<file path="src/rtl/uart_tx_fifo.sv">
// UART transmitter with an integrated transmit FIFO. Accepts words over a
// valid/ready handshake and sends queued frames back-to-back on the tx line.
module uart_tx_fifo #(
    parameter int    CLK_FREQ   = 100_000_000,
    parameter int    BAUD_RATE  = 9600,
    parameter int    DATA_BIT   = 8,
    parameter int    STOP_BIT   = 1,
    parameter int    CHECK_BIT  = 0,
    parameter string CHECK_MODE = "EVEN",
    parameter int    FIFO_DEPTH = 16
) (
    input  logic                          clk,
    input  logic                          rst,
    input  logic [DATA_BIT-1:0]           tx_data,
    input  logic                          tx_valid,
    output logic                          tx_ready,
    output logic                          tx,
    output logic                          tx_busy,
    output logic                          tx_done,
    output logic [$clog2(FIFO_DEPTH):0]   fifo_count
);

    localparam int BAUD_CNT_MAX = CLK_FREQ / BAUD_RATE;
    localparam int BW           = (BAUD_CNT_MAX > 1) ? $clog2(BAUD_CNT_MAX) : 1;
    localparam int PW           = $clog2(FIFO_DEPTH);

    localparam logic [BW-1:0] BAUD_LAST  = BW'(BAUD_CNT_MAX - 1);
    localparam logic [3:0]    DATA_LAST  = 4'(DATA_BIT - 1);
    localparam logic [3:0]    STOP_LAST  = 4'(STOP_BIT - 1);
    localparam bit            USE_PARITY = (CHECK_BIT != 0);
    localparam bit            ODD_PARITY = (CHECK_MODE == "ODD");

    // Handshake: a word is written on any rising edge where tx_valid and
    // tx_ready are both high; a producer seeing tx_ready low holds tx_data.

    typedef enum logic [2:0] {IDLE, START, DATA, CHECK, STOP} state_t;

    state_t state, state_next;

    logic [DATA_BIT-1:0] mem [FIFO_DEPTH];
    logic [PW:0]         wr_ptr, rd_ptr;
    logic                empty, full, push, pop;
    logic [DATA_BIT-1:0] head;

    logic [BW-1:0]       baud_cnt;
    logic [3:0]          bit_cnt;
    logic                baud_wrap;
    logic [DATA_BIT-1:0] shift;
    logic                parity;
    logic                done_next;

    // FIFO: pointers carry one extra wrap bit to tell full from empty.
    assign empty      = (wr_ptr == rd_ptr);
    assign full       = (wr_ptr[PW] != rd_ptr[PW]) && (wr_ptr[PW-1:0] == rd_ptr[PW-1:0]);
    assign tx_ready   = !full && !rst;
    assign push       = tx_valid && tx_ready;
    assign head       = mem[rd_ptr[PW-1:0]];
    assign fifo_count = wr_ptr - rd_ptr;

    always_ff @(posedge clk) begin
        if (push) begin
            mem[wr_ptr[PW-1:0]] <= tx_data;
        end
    end

    always_ff @(posedge clk) begin
        if (rst) begin
            wr_ptr <= '0;
            rd_ptr <= '0;
        end else begin
            if (push) wr_ptr <= wr_ptr + 1'b1;
            if (pop)  rd_ptr <= rd_ptr + 1'b1;
        end
    end

    assign baud_wrap = (baud_cnt == BAUD_LAST);

    always_ff @(posedge clk) begin
        if (rst) begin
            state <= IDLE;
        end else begin
            state <= state_next;
        end
    end

    always_comb begin
        state_next = state;
        pop        = 1'b0;
        done_next  = 1'b0;
        case (state)
            IDLE: begin
                if (!empty) begin
                    pop        = 1'b1;
                    state_next = START;
                end
            end
            START: begin
                if (baud_wrap) state_next = DATA;
            end
            DATA: begin
                if (baud_wrap && bit_cnt == DATA_LAST) begin
                    state_next = USE_PARITY ? CHECK : STOP;
                end
            end
            CHECK: begin
                if (baud_wrap) state_next = STOP;
            end
            STOP: begin
                if (baud_wrap && bit_cnt == STOP_LAST) begin
                    done_next = 1'b1;
                    // Chain straight into the next start bit when a word is waiting.
                    if (!empty) begin
                        pop        = 1'b1;
                        state_next = START;
                    end else begin
                        state_next = IDLE;
                    end
                end
            end
            default: state_next = IDLE;
        endcase
    end

    // Outputs are registered from the current state, so tx, tx_busy and
    // tx_done all trail the state register by exactly one clock.
    always_ff @(posedge clk) begin
        if (rst) begin
            baud_cnt <= '0;
            bit_cnt  <= '0;
            shift    <= '0;
            parity   <= 1'b0;
            tx       <= 1'b1;
            tx_busy  <= 1'b0;
            tx_done  <= 1'b0;
        end else begin
            if (state == IDLE || baud_wrap) begin
                baud_cnt <= '0;
            end else begin
                baud_cnt <= baud_cnt + 1'b1;
            end

            if (state_next != state) begin
                bit_cnt <= '0;
            end else if (baud_wrap) begin
                bit_cnt <= bit_cnt + 1'b1;
            end

            if (pop) begin
                shift  <= head;
                parity <= ODD_PARITY ? ~^head : ^head;
            end else if (state == DATA && baud_wrap) begin
                shift <= shift >> 1;
            end

            case (state)
                START:   tx <= 1'b0;
                DATA:    tx <= shift[0];
                CHECK:   tx <= parity;
                default: tx <= 1'b1;
            endcase

            tx_busy <= (state != IDLE);
            tx_done <= done_next;
        end
    end

endmodule

</file>
<file path="config.mk">
export PLATFORM = asap7
export DESIGN_NAME = uart_tx_fifo
export DESIGN_NICKNAME = d
export VERILOG_FILES = /design/src/rtl/uart_tx_fifo.sv
export SDC_FILE = /design/constraint.sdc
export NUM_CORES = 1
export LEC_CHECK = 0
export BUFFER_PORTS_ARGS = -buffer_cell BUFx3_ASAP7_75t_R
export CAP_MARGIN = 20
export CORE_MARGIN = 1
export CORE_UTILIZATION = 40
export CORNER = TC
export CTS_BUF_LIST = BUFx8_ASAP7_75t_R
export DETAILED_ROUTE_END_ITERATION = 7
export SLEW_MARGIN = 25
export SYNTH_ARGS = -nofsm -noshare
export SYNTH_HDL_FRONTEND = slang
export SYNTH_SLANG_ARGS = --single-unit
</file>
<file path="constraint.sdc">
# times in ps, capacitances in fF
create_clock -name clk -period 800 [get_ports clk]
set_clock_uncertainty 5 [all_clocks]
set_input_delay 240 -clock clk [delete_from_list [all_inputs] [get_ports clk]]
set_output_delay 240 -clock clk [all_outputs]
set_load 1 [all_outputs]
</file>
==> results.txt, run 1 <==
The last weighted congestion value of the routability-driven placer is 0.567. The initial core utilization is 40.5%. The count of placed standard cells including taps is 1,022. The maximum number of pins on one net before global-route repair is 129.

The floorplan step set the die height to 19.4 µm. The placed standard-cell area came out at 121 µm². The part of the cycle the worst path needs is 75.1%. For this run, the number of Yosys warnings is 1. After the flow finishes, the layout carries non-filler instances totaling 1,056. STA classifies the critical path startpoint as an input port. The standard-cell row count is 64. Buffers added to address setup during post-CTS repair amount to 0. The maximum cell stage delay along the critical path came out at 47 ps. The synthesis-stage register bit count is 175. The number of global-route vias before repair was 6,809. Of the cells placed in the final design, the portion with a size suffix greater than 1 is 35.7%. The total nets after synthesis came out at 957.

The total power divided by cell area came out at 5840 nW/µm². The H-tree was split into 4 levels. The max-slew violation count came out at 0.

M2 is the most crowded layer. The distinct cell type count of the synthesized netlist came out at 31. The worst setup path startpoint is rst. After clock tree synthesis, the clock-pin slew on the worst setup and hold paths is 17 ps. After synthesis, the share of flip-flops with an asynchronous set or reset is 0%. The area growth from synthesis to layout is 4.13%. The number of nets in the finished design came out at 929. Global routing consumed, on the M4 layer, 2.47% of the routing resources. The number of instances resized during post-cts repair is 0. The M2 global-route usage came out at 17.1%.

The max capacitance violation total is 0. The signal arrival time at the worst endpoint came out at 356 ps. The total of hold buffers inserted after clock tree synthesis is 0. The kind of path behind the tightest hold check is flop to flop.

At the pin with the least slew margin, the transition time is 157 ps. The CTS tree is built. The post-synthesis instance area is 122 µm².

STA classifies the critical path endpoint as a primary output. For this design the static power due to leakage is 122 nW. The global-route wire length before repair came out at 3460 µm. The worst path buffer plus inverter count is 3.

The max-slew headroom at the worst pin came out at 50.8%. The critical path goes through BUFx3, INVx1, AND2x2, BUFx3. The startpoint identified for the worst hold timing path is mem[15][3]$_DFFE_PP_. Summing over every cut layer, the via total after detailed routing is 7,596. The number of top-level pins is 20.

At the worst endpoint, the required time is 555 ps. Summed over all nets, the half-perimeter wirelength after detailed placement is 1430 µm. The die area is 378 µm².

The CTS buffer count came out at 17. The remaining routing DRC violations came out at 0. The maximum buffer depth of the clock tree came out at 2. The slowest stage of the critical path is the INVx1 cell. Wires add up to 2200 µm. The final sum of negative setup slack came out at 0 ps. In the global route stage, M3 resource usage came out at 13.6%.

The pre-antenna-repair detailed-routing pass consisted of 4 iterations. The combined global-route utilization of all metal layers came out at 7.13%. The standard cell core area came out at 300 µm².

The maximum ir drop on the vdd rail came out at 2.35 mV. The cell that appears most often on the critical path is BUFx3. The worst setup path category is input port to primary output. The final critical-path required period is 601 ps.

0 antenna diodes ended up in the layout. The final-layout fill cell count is 1,459. In the synthesized netlist, the number of instances is 943.

The fmax is 1660 MHz. Setup repair after global routing left no endpoint under its margin. The count of input and output buffers came out at 19. The average routed wire per standard cell came out at 2.09 µm. The total congestion overflow after global routing came out at 0. Setup violations remaining at the end of the flow were counted as 0. The final cell area excluding filler cells came out at 127 µm².

The share of the core filled with cells in the final layout is 42.1%. The most used flip-flop cell after synthesis is DFFHQNx1. The starting DRC count in detailed routing came out at 219. The detail route stage leaves a number of antenna-violating nets equal to 0.

The family with the most delay on the worst path is buffers and inverters. The number of failing hold endpoints at the final stage came to 0. Along the worst path, the maximum fanout reaches 15.

CTS placed an instance of BUFx8 at the clock tree root. The via density per instance came out at 7.19. The width of the chip came out at 19.4 µm.

For this run, the register share of the synthesized area comes to 42.0%. The run finished with clean final reports. Dividing the synthesized area by the synthesized cell count gives 0.129 µm². Counting every sink on the clock net gives 175. The clock latency on the worst-skew pair came out at 66 ps.
[kinds of logic (layout without fill, tap and decap cells)]
group	after synthesis	after routing	share of synthesized area (%)
AO/OA/AOI/OAI	242	242	21.6
adder cells (fa/ha/maj)	3	3	0.504
flip-flops	175	175	42.0
XOR/XNOR	24	24	3.18
AND/OR/NAND/NOR	332	332	24.4
buffers and inverters	167	152	8.30
[area by class of cell]
cell class	count	area, µm²	share of cell area, %
clock buffers	19	3.32	2.63
clock inverters	13	0.919	0.726
inverters	95	4.16	3.28
multi-input cells	601	60.4	47.7
flip-flops and latches	175	51.1	40.3
well taps	128	3.73	2.95
repair buffers	25	2.95	2.33
[per-stage QoR]
stage	total power [mW]	hold WS (ps)	setup slack [ps]
3_5_place_dp	0.565	60.2	184
2_1_floorplan	0.536	58.8	234
5_1_grt	0.763	61.5	193
3_3_place_gp	0.564	60.2	186
6_report	0.739	60.5	199
4_1_cts	0.739	60.7	198
[sequential cells by signal (all words and copies together), names as in the netlist, named ones only]
name,cells
tx,1
shift,8
parity,1
rd_ptr,5
baud_cnt,14
bit_cnt,4
mem,128
state,3
tx_done,1
wr_ptr,5
tx_busy,1
[worst register-to-register path, stage by stage, from the launching register on]
cell and delay, ps:
DFFHQNx3 70, BUFx6f 24, BUFx24 31, BUFx24 53
OA211x2 96, OA33x2 43, AND2x2 26, XNOR2x2 30
XNOR2x2 35, XNOR2x2 28, AOI21x1 12
[path summary, 6_finish.rpt]
check / to / slack (ps) / cells past startpoint
max reg2reg: parity$_SDFFE_PP0P_ / 332 / 10
max: tx_ready / 199 / 4
min reg2reg: mem[15][3]$_DFFE_PP_ / 60 / 2
min: mem[15][3]$_DFFE_PP_ / 60 / 2
[layer usage]
metal / part of all wire [%] / wire (µm)
M2: 45 / 997
M3: 47 / 1030
M4: 6.1 / 134
M5: 1.8 / 40
M6: 0 / 0
M7: 0 / 0
[cell usage after synthesis, types with 2 or more instances]
cell type,n,area [µm²]
AND2x2,22,1.92
AND3x1,24,2.10
AND4x1,4,0.408
AND5x1,2,0.233
AO21x1,14,1.22
AOI21x1,3,0.350
BUFx2,47,3.43
BUFx3,16,1.40
BUFx4f,7,0.816
BUFx6f,2,0.292
DFFHQNx1,175,51.0
FAx1,3,0.612
INVx1,95,4.16
NAND2x1,213,18.6
NOR2x1,14,1.22
OA211x2,66,7.70
OA21x2,138,14.1
OA33x2,16,2.33
OAI21x1,4,0.467
OR2x2,8,0.700
OR3x1,27,2.36
OR4x1,11,1.12
OR5x1,3,0.350
XNOR2x2,14,2.25
XOR2x2,9,1.44
[cells in the final DEF, fill, tap and decap left out, drive strengths merged, types with 9 or more instances in the layout]
| cell type | n |
|---|---|
| AND2 | 23 |
| AND3 | 25 |
| AO21 | 14 |
| BUF | 44 |
| DFFHQN | 175 |
| INV | 108 |
| NAND2 | 214 |
| NOR2 | 14 |
| OA21 | 138 |
| OA211 | 66 |
| OA33 | 16 |
| OR3 | 27 |
| OR4 | 12 |
| XNOR2 | 15 |
| XOR2 | 9 |
[power breakdown]
part / total [mW] / leakage [nW] / internal, mW / switching [mW]
Sequential: 0.308 / 37.9 / 0.292 / 0.0160
Combinational: 0.250 / 79.0 / 0.145 / 0.104
Clock: 0.181 / 5.48 / 0.0862 / 0.0946
Total: 0.739 / 122 / 0.524 / 0.215
No activity file was read; power rests on OpenSTA's default activity.
==> inputs of run 2 (changes only) <==
==> constraint.sdc (replaced) <==
# times in ps, capacitances in fF
create_clock -name clk -period 520 [get_ports clk]
set_clock_uncertainty 5 [all_clocks]
set_input_delay 156 -clock clk [delete_from_list [all_inputs] [get_ports clk]]
set_output_delay 156 -clock clk [all_outputs]
set_load 1 [all_outputs]
==> results.txt, run 2 (same netlist as run 1, synthesis figures left out) <==
The run finished with clean final reports. The count of input and output buffers came out at 19. The required time reported for the critical path endpoint came out at 359 ps. The kind of path behind the tightest hold check is flop to flop. The floorplan step defined a die boundary enclosing 378 µm². The cell depth of the worst flop-to-flop path came out at 6. The overall via count from detail_route is 7,600. For the finished layout, the period the worst path requires is 497 ps. The critical path in this run is classified as flop to primary output. The CTS buffer count is 17.

CTS placed an instance of BUFx8 at the clock tree root. The last weighted congestion value of the routability-driven placer is 0.553. Across the VDD grid, the largest voltage drop is 3.35 mV. The M2 global-route usage came out at 17.4%. The via density per instance is 7.19. The worst setup path is captured at a primary output. The routing usage on M4 is 2.48%. The part of the cycle the worst path needs came out at 95.7%. The global-route wire length before repair is 3420 µm.

Adding up every negative setup slack in the final design gives 0 ps. The initial core utilization came out at 40.5%. The tightest hold margin is 60.4 ps. The worst pin sits at a relative slew slack of 38.8%. The aggregate routed wire length is 2180 µm. The library cells used most frequently in the layout, excluding fill and tap cells, are NAND2x1 (213), DFFHQNx1 (172), OA21x2 (138).

The max-slew violation count is 0. The standard cell core area is 300 µm². The starting DRC count in detailed routing came out at 216. Pin placement for this block handled 20 I/O pins.

The maximum number of pins on one net before global-route repair is 53. The total overflow left after global routing is 0. The total power divided by cell area is 9000 nW/µm². The most crowded layer after global routing is M2. The number of global-route vias before repair is 6,717. The deepest level of the CTS H-tree is 4. Setup repair after global routing left no endpoint under its margin.

The proportion of layout cells with a drive suffix above 1 came out at 36.4%. The tool flagged a number of max-cap violations equal to 0. The die boundary height came out at 19.4 µm. The fmax is 2010 MHz. The M3 wire length is 1020 µm. TritonCTS built the clock tree. The area growth from synthesis to layout is 3.84%. In the detailed route, the total length drawn on M4 is 140 µm. At the later pin of the worst-skew pair, clock insertion delay measures 66 ps. Hold repair after CTS inserted 0 buffers. The signal arrival time at the worst endpoint came out at 336 ps. The number of instances resized during post-cts repair came out at 0. CTS saw 175 sinks. The maximum net fanout on the critical path came out at 7. Once detail routing completed, the nets flagged for antenna violations numbered 0. After the last flow step, the layout net total stands at 930. The total iterations of the first detailed-routing run is 3. The number of failing hold endpoints at the final stage came to 0.

At the pin with the least slew margin, the transition time is 196 ps. In the final routing, the length of wire on M2 measures 986 µm. The cell depth of the worst min-delay path came out at 2.

The clock transition at the registers of the reported paths came out at 20 ps. The wire-length estimate of the detail-placed layout is 1460 µm. The standard-cell row count came out at 64.

Global routing used 13.2% of the available M3 tracks. The antenna diode count came out at 0. The width of the chip came out at 19.4 µm. No sink is reached through more buffers than the 2 on the longest clock path. The worst-case register-to-register setup slack came out at 98 ps. The number of failing setup endpoints in the final timing report is 0.

The analysis attributes to cell leakage a power of 121 nW. The average routed wire per standard cell came out at 2.06 µm. STA classifies the critical path startpoint as a flop.

The most common library cell in the layout ignoring fill and taps is NAND2x1. Global routing consumed, over all layers together, 7.10% of the routing resources. The remaining routing DRC violations came out at 0. The buffer count from post-CTS setup fixing came out at 0. The register with the most flip-flops in the layout has 128 of them.
==> run 2: cell type report <==
cell class,instances,area (µm²)
repair buffers,26,2.45
well taps,128,3.73
multi-input cells,601,60.4
clock buffers,17,2.97
fillers,1482,174
flip-flops and latches,175,51.1
clock inverters,15,1.39
inverters,95,4.16
==> run 2: path summary, 6_finish.rpt <==
path / to / startpoint
min: mem[6][1]$_DFFE_PP_ / mem[6][1]$_DFFE_PP_
max reg2reg: mem[2][7]$_DFFE_PP_ / wr_ptr[3]$_SDFFE_PP0P_
max: fifo_count[3] / wr_ptr[0]$_SDFFE_PP0P_
min reg2reg: mem[6][1]$_DFFE_PP_ / mem[6][1]$_DFFE_PP_
==> run 2: power breakdown <==
| group | switching [mW] | total, mW | internal (mW) |
|---|---|---|---|
| clock network | 0.158 | 0.284 | 0.126 |
| registers | 0.0255 | 0.475 | 0.449 |
| logic | 0.158 | 0.377 | 0.219 |
==> run 2: critical path, cell delays in order (launching register included) <==
cell and delay (ps):
DFFHQNx2 79, AND2x2 32, FAx1 20, INVx1 19
FAx1 31, FAx1 53, INVx1 16, BUFx3 19
==> run 2: metrics by stage <==
step           area (µm²)  cells  total power, mW  util, %  setup WS, ps
6_report              126   1057             1.14     42.0          22.6
5_1_grt               126   1057             1.17     42.0          2.72
4_1_cts               126   1057             1.14     42.0          10.8
3_5_place_dp          122   1025            0.871     40.5          55.6
3_3_place_gp          122   1025            0.872     40.5          55.3
2_1_floorplan         122    943            0.824        -           122
==> run 2: routing by layer <==
layer	up-vias	part of all wire, %
M6	0	0
M2	4248	45
M1	3068	-
M3	250	47
M4	34	6.4
M7	-	0
M5	0	1.7
==> inputs of run 3 (changes only) <==
--- a/config.mk
+++ b/config.mk
@@ -7,11 +7,16 @@
 export LEC_CHECK = 0
 export BUFFER_PORTS_ARGS = -buffer_cell BUFx3_ASAP7_75t_R
 export CAP_MARGIN = 20
+export CELL_PAD_IN_SITES_DETAIL_PLACEMENT = 0
+export CELL_PAD_IN_SITES_GLOBAL_PLACEMENT = 1
 export CORE_MARGIN = 1
 export CORE_UTILIZATION = 40
 export CORNER = TC
 export CTS_BUF_LIST = BUFx8_ASAP7_75t_R
+export CTS_CLUSTER_SIZE = 8
 export DETAILED_ROUTE_END_ITERATION = 7
+export PLACE_DENSITY_LB_ADDON = 0.1
+export SKIP_LAST_GASP = 1
 export SLEW_MARGIN = 25
 export SYNTH_ARGS = -nofsm -noshare
 export SYNTH_HDL_FRONTEND = slang
==> results.txt, run 3 (same netlist as run 1, synthesis figures left out) <==
The number of global-route vias before repair is 6,978. The relative contribution of sequential cells to total power is 41.9%. The total congestion overflow after global routing came out at 0. Setup repair after global routing left no endpoint under its margin. The proportion of layout cells with a drive suffix above 1 is 36.0%. The H-tree was split into 4 levels. Once placement finished, the instance area stood at 122 µm².

The CTS sink count came out at 175. The combinational cell fraction of total power came out at 33.7%. After detailed routing, the total wire length is 2370 µm. The global-route wire length before repair is 3710 µm. The buffer count from post-CTS setup fixing came out at 0.

In this run, post-CTS hold repair placed 0 buffers. In this run, the number of DRC markers left after iteration 0 of detailed routing was 205. The power share of the clock group came out at 24.4%. Data arrives at the worst endpoint at 339 ps.

STA classifies the critical path startpoint as a flop. The total iterations of the first detailed-routing run came out at 4. The final worst setup slack is 19.5 ps. Following the worst setup path forward leads to its endpoint at fifo_count[4]. The number of top-level pins came out at 20.

The total power divided by cell area is 9000 nW/µm². In this run the worst setup path begins at wr_ptr[0]$_SDFFE_PP0P_. The maximum net fanout on the critical path is 7.

The fmax came out at 2000 MHz. The final critical-path required period is 500 ps. The via density per instance came out at 7.32. The standard cell core area is 300 µm². The die boundary height is 19.4 µm. The maximum ir drop on the vdd rail is 2.31 mV. The cell leakage power came out at 121 nW. The part of the cycle the worst path needs is 96.2%.

The required time reported for the critical path endpoint is 359 ps. 0 antenna diodes ended up in the layout. The transition at the pin with the smallest max-transition slack is 247 ps. The number of nets in the finished design came out at 931.

The standard-cell row count came out at 64. The final-layout fill cell count is 1,455. TritonCTS built the clock tree. The final cell area excluding filler cells is 126 µm². The cell depth of the worst flop-to-flop path is 8. The initial core utilization is 40.5%. The number of failing setup endpoints in the final timing report is 0.

The setup slack after placement came out at 80.4 ps. The detailed placement HPWL came out at 1560 µm. The maximum buffer depth of the clock tree came out at 2.

The flow ran to the end, and the final reports show no timing, DRC or antenna violations. The cell internal power dissipation is 800 µW. The worst-case register-to-register setup slack is 75 ps. The overall via count from detail_route is 7,740. The net switching power of the design is 334 µW.

The max-slew violation count is 0. In the global route stage, overall resource usage came out at 7.77%. The number of nets with antenna violations after routing came out at 0. The number of instances resized during post-cts repair came out at 0. In this run the critical register-to-register path is captured at parity$_SDFFE_PP0P_. STA classifies the critical path endpoint as a primary output. The congestion estimate from routability-driven global placement came to 0.548. The signed area change from the synthesized netlist to the final layout is 3.71%. The width of the chip came out at 19.4 µm. The number of failing hold endpoints at the final stage came out at 0. The worst setup path category is flop to primary output. The die area is 378 µm². The switching share of total power came out at 29.5%. The clock latency on the worst-skew pair came out at 65 ps. The count of input and output buffers came out at 19. The total chip power is 1.13 mW. Across the run, the number of max-cap violations was 0. The tightest min-delay check is of the flop to flop type. Summed over all failing endpoints, the final setup total negative slack is 0 ps. The register with the most flip-flops in the layout has 128 of them. The maximum number of pins on one net before global-route repair came out at 74.

Headroom to the max-slew limit came out at 22.8%. The average routed wire per standard cell came out at 2.24 µm. TritonCTS created 17 clock buffers.

Clock tree synthesis selected as its root buffer the cell BUFx8. The most common library cell in the layout ignoring fill and taps is NAND2x1. For this run, design rule violations remaining after detail routing come to 0. In the layout the commonest cells are NAND2x1 (213), DFFHQNx1 (174), OA21x2 (138).

Clock-pin slew was measured on the worst setup and hold paths at 20 ps.
[run 3: cell types whose count changed in the layout (fill, tap and decap cells not counted), sizes merged]
cell  delta
BUF      +3
INV      -2
[run 3: power groups by stage]
| stage | logic, mW | registers [mW] | clock network, mW |
|---|---|---|---|
| floorplan | 0.337 | 0.487 | 0 |
| global placement | 0.384 | 0.490 | 0 |
| detailed placement | 0.384 | 0.490 | 0 |
| CTS | 0.385 | 0.476 | 0.281 |
| global route | 0.402 | 0.477 | 0.294 |
| finish | 0.382 | 0.475 | 0.277 |
[run 3: worst min path at each step]
stage                     cells past startpoint  slack, ps                   end            startpoint
after floorplan                               2         59   parity$_SDFFE_PP0P_   parity$_SDFFE_PP0P_
after detailed placement                      2         60   mem[6][6]$_DFFE_PP_   mem[6][6]$_DFFE_PP_
after CTS                                     2         61  mem[11][6]$_DFFE_PP_  mem[11][6]$_DFFE_PP_
after global routing                          2         62  mem[10][0]$_DFFE_PP_  mem[10][0]$_DFFE_PP_
after global placement                        2         60   mem[2][1]$_DFFE_PP_   mem[2][1]$_DFFE_PP_
final                                         2         61  mem[11][6]$_DFFE_PP_  mem[11][6]$_DFFE_PP_
[run 3: stage by stage]
| stage | utilization [%] | instances | hold WS [ps] |
|---|---|---|---|
| 6_report | 42.0 | 1058 | 60.5 |
| 5_1_grt | 42.0 | 1058 | 61.9 |
| 4_1_cts | 42.0 | 1058 | 60.7 |
| 3_5_place_dp | 40.6 | 1026 | 60.2 |
| 3_3_place_gp | 40.6 | 1026 | 60.5 |
| 2_1_floorplan | - | 943 | 58.8 |
[run 3: worst max-delay path, stage by stage (launching register included)]
cell	delay (ps)
DFFHQNx1	82
AND2x2	35
FAx1	17
INVx1	21
FAx1	25
FAx1	33
XNOR2x2	42
BUFx3	18
[run 3: per-layer routing]
metal  up-vias  routed length, µm  global-route usage (%)
M1        3071                  -                       -
M2        4334               1110                    19.7
M3         306               1080                    14.6
M4          29                139                    1.70
M5           0                 38                    1.87
M6           0                  0                       0
M7           -                  0                       0
[run 3: area by class of cell]
class / instances / area, µm² / area share, %
Inverter: 95 / 4.16 / 3.30
Clock buffer: 19 / 3.32 / 2.64
Timing Repair Buffer: 27 / 2.48 / 1.97
Tap cell: 128 / 3.73 / 2.96
Sequential cell: 175 / 51.1 / 40.5
Clock inverter: 13 / 0.875 / 0.694
Multi-Input combinational cell: 601 / 60.4 / 47.9
